### config.mk
export PLATFORM = asap7
export DESIGN_NAME = hc153_scan_ctrl
export DESIGN_NICKNAME = d
export VERILOG_FILES = /design/src/rtl/hc153_scan_ctrl.sv
export SDC_FILE = /design/constraint.sdc
export NUM_CORES = 1
export LEC_CHECK = 0
export BUFFER_PORTS_ARGS = -buffer_cell BUFx2_ASAP7_75t_R
export CAP_MARGIN = 20
export CORE_MARGIN = 0.75
export CORE_UTILIZATION = 25
export CORNER = BC
export DETAILED_ROUTE_END_ITERATION = 16
export PLACE_DENSITY = 0.51
export SLEW_MARGIN = 40
export SYNTH_ARGS = -nofsm -noshare
export SYNTH_HDL_FRONTEND = slang
export SYNTH_SLANG_ARGS = --single-unit
export TNS_END_PERCENT = 100
### constraint.sdc
# times in ps, capacitances in fF
create_clock -name CP -period 185 [get_ports CP]
set_clock_uncertainty 15 [all_clocks]
set_input_delay 37 -clock CP [delete_from_list [all_inputs] [get_ports CP]]
set_output_delay 37 -clock CP [all_outputs]
set_load 1 [all_outputs]
### src/rtl/hc153_scan_ctrl.sv
// Scan sequencer for an HC153 dual 4-to-1 selector: walks all four select codes,
// samples Y1/Y2 after a settle time and publishes two 4-bit words at once.
module hc153_scan_ctrl #(
    parameter int SETTLE = 1,
    parameter bit AUTO   = 1'b0
) (
    input  logic       CP,
    input  logic       MRN,
    input  logic       START,
    input  logic       Y1,
    input  logic       Y2,
    output logic       S1,
    output logic       S2,
    output logic       E1N,
    output logic       E2N,
    output logic       BUSY,
    output logic       DONE,
    output logic [0:3] Q1,
    output logic [0:3] Q2
);

    localparam logic [1:0] ST_IDLE   = 2'd0;
    localparam logic [1:0] ST_SETTLE = 2'd1;
    localparam logic [1:0] ST_SAMPLE = 2'd2;
    localparam logic [1:0] ST_DONE   = 2'd3;

    // A settle time of zero is treated as one cycle; values above 15 are clamped.
    localparam int         SETTLE_EFF = (SETTLE < 1) ? 1 : ((SETTLE > 15) ? 15 : SETTLE);
    localparam logic [3:0] CNT_LAST   = 4'(SETTLE_EFF - 1);

    logic [1:0] state_q, state_d;
    logic [1:0] idx_q, idx_d;
    logic [3:0] cnt_q, cnt_d;
    logic [0:3] sh1_q, sh1_d;
    logic [0:3] sh2_q, sh2_d;
    logic [0:3] q1_q, q1_d;
    logic [0:3] q2_q, q2_d;
    logic       enN_q, enN_d;
    logic       busy_q, busy_d;
    logic       done_q, done_d;

    always_comb begin
        state_d = state_q;
        idx_d   = idx_q;
        cnt_d   = cnt_q;
        sh1_d   = sh1_q;
        sh2_d   = sh2_q;
        q1_d    = q1_q;
        q2_d    = q2_q;
        enN_d   = enN_q;
        busy_d  = busy_q;
        done_d  = done_q;
        case (state_q)
            ST_IDLE: begin
                if (START) begin
                    state_d = ST_SETTLE;
                    idx_d   = 2'd0;
                    cnt_d   = 4'd0;
                    enN_d   = 1'b0;
                    busy_d  = 1'b1;
                end
            end
            ST_SETTLE: begin
                cnt_d = cnt_q + 4'd1;
                if (cnt_q == CNT_LAST) begin
                    state_d = ST_SAMPLE;
                end
            end
            ST_SAMPLE: begin
                sh1_d[idx_q] = Y1;
                sh2_d[idx_q] = Y2;
                if (idx_q != 2'd3) begin
                    idx_d   = idx_q + 2'd1;
                    cnt_d   = 4'd0;
                    state_d = ST_SETTLE;
                end else begin
                    // Last channel goes straight to Q so all four bits land on one edge.
                    q1_d    = {sh1_q[0:2], Y1};
                    q2_d    = {sh2_q[0:2], Y2};
                    done_d  = 1'b1;
                    busy_d  = 1'b0;
                    enN_d   = 1'b1;
                    idx_d   = 2'd0;
                    state_d = ST_DONE;
                end
            end
            ST_DONE: begin
                done_d = 1'b0;
                if (AUTO) begin
                    state_d = ST_SETTLE;
                    idx_d   = 2'd0;
                    cnt_d   = 4'd0;
                    enN_d   = 1'b0;
                    busy_d  = 1'b1;
                end else begin
                    state_d = ST_IDLE;
                end
            end
            default: begin
                state_d = ST_IDLE;
            end
        endcase
    end

    always_ff @(posedge CP) begin
        if (!MRN) begin
            state_q <= ST_IDLE;
            idx_q   <= 2'd0;
            cnt_q   <= 4'd0;
            sh1_q   <= 4'd0;
            sh2_q   <= 4'd0;
            q1_q    <= 4'd0;
            q2_q    <= 4'd0;
            enN_q   <= 1'b1;
            busy_q  <= 1'b0;
            done_q  <= 1'b0;
        end else begin
            state_q <= state_d;
            idx_q   <= idx_d;
            cnt_q   <= cnt_d;
            sh1_q   <= sh1_d;
            sh2_q   <= sh2_d;
            q1_q    <= q1_d;
            q2_q    <= q2_d;
            enN_q   <= enN_d;
            busy_q  <= busy_d;
            done_q  <= done_d;
        end
    end

    // idx is forced to zero outside a scan, so it can drive the select lines directly.
    assign S1   = idx_q[1];
    assign S2   = idx_q[0];
    assign E1N  = enN_q;
    assign E2N  = enN_q;
    assign BUSY = busy_q;
    assign DONE = done_q;
    assign Q1   = q1_q;
    assign Q2   = q2_q;

endmodule

==> results_tabular.tex, run 1 <==
\begin{tabular}{lr}
\hline
Metric & Value \\
\hline
\multicolumn{2}{l}{\textbf{Run status}} \\
\quad Result of the run & completed \\
\multicolumn{2}{l}{\textbf{Pwr}} \\
\quad Sequential fraction of design power & 51.1\% \\
\quad Cell-internal power & 0.324 mW \\
\quad Fraction of power spent switching nets & 23.3\% \\
\quad Sw Pwr & 0.0983 mW \\
\quad Relative contribution of combinational cells to total power & 10.0\% \\
\quad Lkg Pwr & 12.1 nW \\
\quad Power per standard cell area & 21300 nW/µm² \\
\quad Maximum vdd drop & 4.37 mV \\
\quad Clock network power share & 39.0\% \\
\multicolumn{2}{l}{\textbf{Worst setup path}} \\
\quad Register-to-Register Setup Slack & 16 ps \\
\quad Arr. time, crit path & 127 ps \\
\quad Critical Path Source Type & flop \\
\quad R2R Path End & idx\_q[1] \\
\quad Worst-case reg-to-reg path depth & 4 \\
\quad Startpoint of the most critical register-to-register path & state\_q[1] \\
\quad CP required & 133 ps \\
\quad Critical path type & flop to primary output \\
\quad Destination of the critical timing path & S2 \\
\quad Crit. Startpoint & idx\_q[0] \\
\quad Crit. End Element & primary output \\
\quad Critical Path Fanout Max & 6 \\
\multicolumn{2}{l}{\textbf{Logic synthesis}} \\
\quad Flip-flop and latch count after synthesis & 25 \\
\quad Nets in the synthesized netlist & 127 \\
\quad Adder and majority cell fraction of the synthesized area & 0\% \\
\quad Largest family of logic cells by synthesized area & compound AO/OA/AOI/OAI gates \\
\quad Post-synthesis xor/xnor area fraction & 0.980\% \\
\quad Compound-gate portion of the synthesized area & 24.4\% \\
\quad Main flop type after synthesis & DFFHQNx1\_ASAP7\_75t\_R \\
\quad Number of distinct standard cells referenced by the synthesized netlist & 29 \\
\quad Synth area leader & DFFHQNx1\_ASAP7\_75t\_R \\
\quad Post-Synthesis Mean Instance Area & 0.134 µm² \\
\quad Fraction of synthesized cell area taken by the top area cell type & 44.5\% \\
\quad Sequential cell area fraction in the yosys report & 44.5\% \\
\quad Yosys Warn Count & 1 \\
\quad Number of instances in the synthesized netlist & 122 \\
\quad Basic-gate share of the synthesized area counting and, or, nand and nor cells & 20.7\% \\
\quad Post-synthesis cell area & 16.4 µm² \\
\quad Share of synthesized registers carrying an async set or reset & 0\% \\
\quad Synth top area cells & DFFHQNx1\_ASAP7\_75t\_R (45\%), OA211x2\_ASAP7\_75t\_R (14\%), NAND2x1\_ASAP7\_75t\_R (7.5\%) \\
\multicolumn{2}{l}{\textbf{Floorplanning}} \\
\quad Core Rows & 29 \\
\quad Starting utilization of the core area & 26.0\% \\
\quad Core area & 63.0 µm² \\
\quad Die area & 92.0 µm² \\
\quad Die height & 9.59 µm \\
\quad Boundary Pins & 19 \\
\quad Die width & 9.59 µm \\
\multicolumn{2}{l}{\textbf{Timing}} \\
\quad Final Worst Setup Slack & 5.78 ps \\
\quad Maximum achievable frequency & 5580 MHz \\
\quad Number of slew-limit violations in the final report & 0 \\
\quad Unrepaired setup endpoints after global routing & no \\
\quad Setup Total Neg Slack & 0 ps \\
\quad Minimum period implied by the final worst setup slack & 179 ps \\
\quad Ratio of final minimum period to clock period & 96.9\% \\
\quad Setup-violating endpoint count in the final report & 0 \\
\quad Relative slew slack & 81.6\% \\
\quad Actual slew at the worst max-slew pin & 58.8 ps \\
\quad Hold Vio Cnt, Final & 0 \\
\multicolumn{2}{l}{\textbf{Clocking}} \\
\quad CTS tree & done \\
\quad Htree depth & 1 \\
\quad Clock sink count & 25 \\
\quad CTS root buffer & BUFx2\_ASAP7\_75t\_R \\
\quad CTS Buf Count & 3 \\
\quad Clock Tree Buf Depth & 2 \\
\quad CTS clk-pin slew, worst paths & 36 ps \\
\quad Insertion delay to the later sink of the worst-skew pair & 38 ps \\
\multicolumn{2}{l}{\textbf{Detailed routing}} \\
\quad DRT iter0 DRCs & 7 \\
\quad Residual antenna-violating net count after detailed routing & 0 \\
\quad Residual DRC & 0 \\
\quad Detailed-route via count & 1087 \\
\quad Average via count per standard cell & 5.44 \\
\quad DR WL/cell & 1.42 µm \\
\quad Final WL & 283 µm \\
\quad Number of search-and-repair iterations in the first detailed-routing pass & 2 \\
\multicolumn{2}{l}{\textbf{Final layout}} \\
\quad Fraction of final layout cells with drive strength greater than 1 & 43.7\% \\
\quad Core occupancy in the finished layout & 31.5\% \\
\quad Area of the multi-input gates & 7.54 µm² \\
\quad Net count reported at finish & 148 \\
\quad Filler cell count & 311 \\
\quad Diode count & 0 \\
\quad Storage element area & 7.32 µm² \\
\quad Layout area overhead & 21.2\% \\
\quad Cell Count, Final, Fillers Out & 200 \\
\multicolumn{2}{l}{\textbf{Place}} \\
\quad Count of input and output buffers & 18 \\
\quad Total instance count after detailed placement & 195 \\
\quad Pre-CTS worst setup slack & 10.3 ps \\
\quad Final Wtd Congestion & 0.525 \\
\quad Post-DP HPWL & 211 µm \\
\multicolumn{2}{l}{\textbf{Worst hold path}} \\
\quad Min-delay worst type & input port to flop \\
\multicolumn{2}{l}{\textbf{Global route}} \\
\quad Global route overflow & 0 \\
\quad Pin count of the biggest net entering global routing & 17 \\
\quad Via count of the first global-routing pass & 1050 \\
\quad Wire length of the first global-routing pass & 470 µm \\
\quad GR Util All Layers & 4.06\% \\
\multicolumn{2}{l}{\textbf{Flow run}} \\
\quad Max-cap violation count & 0 \\
\hline
\end{tabular}
[state kept, by name, indices dropped and copies added, names as in the netlist]
register,cells
sh2_q,3
idx_q,2
cnt_q,4
BUSY,1
DONE,1
sh1_q,3
Q2,4
E1N,1
Q1,4
state_q,2
[cells in the final DEF (no fill, tap or decap), drive strengths merged, types with 2 or more instances in the layout]
| master | count |
|---|---|
| AND3 | 2 |
| AO21 | 7 |
| BUF | 27 |
| DFFHQN | 25 |
| INV | 19 |
| NAND2 | 14 |
| NOR2 | 7 |
| OA21 | 3 |
| OA211 | 19 |
| OR2 | 2 |
| OR3 | 4 |
| OR4 | 4 |
[kinds of logic (layout without fill, tap and decap cells)]
| family | count (synthesis) | after routing |
|---|---|---|
| AOI/OAI and AO/OA | 35 | 35 |
| and+or+nand+nor | 35 | 35 |
| buffers and inverters | 26 | 46 |
| DFF | 25 | 25 |
| xor gates and xnor gates | 1 | 1 |
[per-layer routing]
metal / routed length (µm) / vias up / track usage [%]
M1: - / 455 / -
M6: 0 / 0 / 0
M2: 124 / 580 / 9.32
M3: 133 / 40 / 7.80
M5: 9 / 0 / 1.34
M7: 0 / - / 0
M4: 16 / 12 / 1.32
[timing repair]
action	4_1_cts	5_1_grt
hold endpoints to repair	1	0
setup endpoints to repair	0	2
setup buffers	0	0
resized for setup	0	2
hold buffers	1	0
[cells in the mapped netlist, types with 2 or more instances]
master,count
BUFx2_ASAP7_75t_R,4
INVx1_ASAP7_75t_R,16
NAND2x1_ASAP7_75t_R,14
NOR2x1_ASAP7_75t_R,5
NOR2x2_ASAP7_75t_R,2
AO21x1_ASAP7_75t_R,7
OR4x1_ASAP7_75t_R,3
OA21x2_ASAP7_75t_R,3
OA211x2_ASAP7_75t_R,19
OR3x1_ASAP7_75t_R,4
INVx2_ASAP7_75t_R,2
DFFHQNx1_ASAP7_75t_R,25
OR2x2_ASAP7_75t_R,2
[cell type report]
| class | instances | share of cell area (%) |
|---|---|---|
| tap | 58 | 8.52 |
| clock buffer | 4 | 3.31 |
| inverter | 19 | 4.56 |
| sequential | 25 | 36.9 |
| timing repair buffer | 23 | 8.74 |
| multi-input combinational | 71 | 38.0 |
[power groups by stage]
stage / Clock (mW) / Combinational, mW / Sequential (mW)
floorplan: 0 / 0.0366 / 0.221
global placement: 0 / 0.0420 / 0.224
detailed placement: 0 / 0.0421 / 0.224
CTS: 0.167 / 0.0427 / 0.216
global route: 0.173 / 0.0450 / 0.216
finish: 0.165 / 0.0422 / 0.216
[worst min path at each step]
stage                     from        to  slack [ps]  cells after the start
after floorplan           DONE      DONE          23                      1
after global placement    DONE      DONE          24                      1
after detailed placement  DONE      DONE          24                      1
after CTS                   Y2  sh2_q[1]           4                      2
after global routing        Y2  sh2_q[1]           3                      2
final                       Y2  sh2_q[1]           4                      2
[worst max-delay path, stage by stage (launching register included)]
cell and delay, ps:
DFFHQNx2_ASAP7_75t_R 59, INVx2_ASAP7_75t_R 14, BUFx2_ASAP7_75t_R 16
[through the flow]
stage | cell area (µm²) | power, mW | hold slack, ps
2_1_floorplan | 16.4 | 0.258 | 23.0
3_3_place_gp | 19.1 | 0.265 | 24.3
3_5_place_dp | 19.1 | 0.266 | 24.5
4_1_cts | 19.8 | 0.426 | 3.58
5_1_grt | 19.8 | 0.434 | 2.59
6_report | 19.8 | 0.423 | 3.84
(Power assumes the default switching activity.)
==> inputs of run 2 (changes only) <==
- SETUP_SLACK_MARGIN: default -> 20.0
==> run 2 against run 1 <==
Effect of this change:
- maximum frequency increased by 3.4%
- final area increased by 2.4%
- critical path depth increased by 3
- combinational power increased by 8.5%
- via count increased by 4.9%
- count of clock-buffer cells in the layout unchanged
- sequential share of layout area decreased by 0.78 points
- total power increased by 0.61%
- first-iteration DRC count increased by 71%
- flip-flop and latch count unchanged
- worst setup slack improved by 5.9 ps
==> results_tabular.tex, run 2 (synthesized netlist as in run 1, its figures left out) <==
\begin{tabular}{lr}
\hline
Metric & Value \\
\hline
\multicolumn{2}{l}{\textbf{Run status}} \\
\quad Result of the run & completed \\
\multicolumn{2}{l}{\textbf{Floorplanning}} \\
\quad Core area & 63.0 µm² (unchanged) \\
\quad Boundary Pins & 19 (unchanged) \\
\quad Die width & 9.59 µm (unchanged) \\
\quad Starting utilization of the core area & 26.0\% (unchanged) \\
\quad Core Rows & 29 (unchanged) \\
\quad Die height & 9.59 µm (unchanged) \\
\quad Die area & 92.0 µm² (unchanged) \\
\multicolumn{2}{l}{\textbf{Final layout}} \\
\quad Layout area overhead & 24.0\% \\
\quad Core occupancy in the finished layout & 32.2\% (+0.74 points) \\
\quad Filler cell count & 290 (-6.8\%) \\
\quad Net count reported at finish & 152 (+2.7\%) \\
\quad Most common cell after layout, fill and taps aside & DFFHQNx1\_ASAP7\_75t\_R \\
\quad Fraction of final layout cells with drive strength greater than 1 & 45.9\% (+2.2 points) \\
\quad Diode count & 0 (unchanged) \\
\quad Area of all placed cells without fillers & 20.3 µm² (+2.4\%) \\
\quad Commonest cells after routing, fill and taps aside & DFFHQNx1\_ASAP7\_75t\_R (22), OA211x2\_ASAP7\_75t\_R (19), BUFx2\_ASAP7\_75t\_R (19) \\
\multicolumn{2}{l}{\textbf{Clocking}} \\
\quad Hold\_buf cts & 0 (-1) \\
\quad CTS Buf Count & 3 (unchanged) \\
\quad Htree depth & 1 (unchanged) \\
\quad CTS root buffer & BUFx2\_ASAP7\_75t\_R \\
\quad Clock Tree Buf Depth & 2 (unchanged) \\
\quad CTS tree & done \\
\quad Insertion delay to the later sink of the worst-skew pair & 38 ps (about the same) \\
\quad Clock sink count & 25 (unchanged) \\
\quad CTS clk-pin slew, worst paths & 34 ps (-2 ps) \\
\multicolumn{2}{l}{\textbf{Timing}} \\
\quad Hold Vio Cnt, Final & 0 (unchanged) \\
\quad Unrepaired setup endpoints after global routing & yes \\
\quad Maximum achievable frequency & 5770 MHz (+3.4\%) \\
\quad Minimum period implied by the final worst setup slack & 173 ps (-5.90 ps) \\
\quad Final Worst Setup Slack & 11.7 ps (+5.90 ps) \\
\quad Relative slew slack & 80.9\% (-0.69 points) \\
\quad Setup Total Neg Slack & 0 ps (unchanged) \\
\quad Ratio of final minimum period to clock period & 93.7\% (-3.2 points) \\
\quad Setup-violating endpoint count in the final report & 0 (unchanged) \\
\quad Actual slew at the worst max-slew pin & 61.0 ps (+2.20 ps) \\
\quad Number of slew-limit violations in the final report & 0 (unchanged) \\
\multicolumn{2}{l}{\textbf{Detailed routing}} \\
\quad Residual DRC & 0 (unchanged) \\
\quad Residual antenna-violating net count after detailed routing & 0 (unchanged) \\
\quad Final WL & 295 µm (+4.2\%) \\
\quad DR WL/cell & 1.45 µm (+2.2\%) \\
\quad Detailed-route via count & 1140 (+4.9\%) \\
\quad Average via count per standard cell & 5.59 (+2.8\%) \\
\quad Number of search-and-repair iterations in the first detailed-routing pass & 2 (unchanged) \\
\quad DRT iter0 DRCs & 12 (+5) \\
\multicolumn{2}{l}{\textbf{Pwr}} \\
\quad Overall power consumption & 0.425 mW (+0.61\%) \\
\quad Lkg Pwr & 13.0 nW (+7.2\%) \\
\quad Maximum vdd drop & 5.20 mV (+19\%) \\
\quad Power per standard cell area & 20900 nW/µm² (-1.7\%) \\
\multicolumn{2}{l}{\textbf{Global route}} \\
\quad Via count of the first global-routing pass & 1044 (-0.57\%) \\
\quad GR Util All Layers & 4.05\% (-0.0097 points) \\
\quad Wire length of the first global-routing pass & 464 µm (-1.3\%) \\
\quad Pin count of the biggest net entering global routing & 16 (-1) \\
\quad Global route overflow & 0 (unchanged) \\
\multicolumn{2}{l}{\textbf{Worst setup path}} \\
\quad Critical path type & flop to flop \\
\quad Crit. Startpoint & idx\_q[1] \\
\quad Critical Path Source Type & flop \\
\quad CP required & 211 ps (+78 ps) \\
\quad Crit. End Element & flop \\
\quad Critical Path Fanout Max & 6 (unchanged) \\
\quad Arr. time, crit path & 199 ps (+72 ps) \\
\quad Startpoint of the most critical register-to-register path & idx\_q[1] \\
\multicolumn{2}{l}{\textbf{Worst hold path}} \\
\quad Launch point of the worst hold path & Y1 \\
\quad Min-delay worst type & input port to flop \\
\multicolumn{2}{l}{\textbf{Place}} \\
\quad Post-Place Cell Area & 19.0 µm² (-0.31\%) \\
\quad Final Wtd Congestion & 0.506 (-3.8\%) \\
\quad Pre-CTS worst setup slack & 9.48 ps (-0.795 ps) \\
\quad Post-DP HPWL & 213 µm (+0.62\%) \\
\quad Count of input and output buffers & 18 (unchanged) \\
\multicolumn{2}{l}{\textbf{Flow run}} \\
\quad Max-cap violation count & 0 (unchanged) \\
\hline
\end{tabular}
[run 2: path summary, 6_finish.rpt]
kind	to	slack [ps]	cells past startpoint
min reg2reg	DONE	27	1
max reg2reg	cnt_q[3]	12	5
max	cnt_q[3]	12	5
min	sh1_q[2]	5	2
[run 2: layout make-up]
| class | instances | area (µm²) | area share (%) |
|---|---|---|---|
| clock buffer | 4 | 0.656 | 3.23 |
| inverter | 19 | 0.904 | 4.45 |
| multi-input combinational | 71 | 7.54 | 37.1 |
| sequential | 25 | 7.33 | 36.1 |
| tap | 58 | 1.69 | 8.33 |
| timing repair buffer | 27 | 2.19 | 10.8 |
[run 2: worst max-delay path, stage by stage, from the launching register on]
cell	delay [ps]
DFFHQNx2_ASAP7_75t_R	55
BUFx3_ASAP7_75t_R	19
NOR2x2_ASAP7_75t_R	10
OR3x1_ASAP7_75t_R	21
OA211x2_ASAP7_75t_R	31
AO32x1_ASAP7_75t_R	24
[run 2: what timing repair did]
action	CTS	global route
setup buffers	4	2
pin swaps	1	3
gates cloned	0	0
resized for setup	4	1
endpoints found under the setup margin	15	18
[run 2: power breakdown]
group / internal, mW / leakage (nW) / switching [mW]
Sequential: 0.210 / 4.22 / 0.00573
Clock: 0.0945 / 0.587 / 0.0693
Combinational: 0.0222 / 8.18 / 0.0236
[run 2: per-stage QoR]
| step | cells | hold WS [ps] |
|---|---|---|
| 2_1_floorplan | 122 | 23.0 |
| 3_3_place_gp | 194 | 24.6 |
| 3_5_place_dp | 194 | 24.9 |
| 4_1_cts | 202 | 4.54 |
| 5_1_grt | 204 | 3.85 |
| 6_report | 204 | 5.04 |
[run 2: layer usage]
layer | global-route usage, % | vias to the layer above | part of all wire (%) | wire length, µm
M1 | - | 463 | - | -
M2 | 9.30 | 612 | 43 | 127
M3 | 7.70 | 58 | 46 | 136
M4 | 2.01 | 7 | 9.2 | 27
M5 | 0.716 | 0 | 1.4 | 4
M6 | 0 | 0 | 0 | 0
M7 | 0 | - | 0 | 0
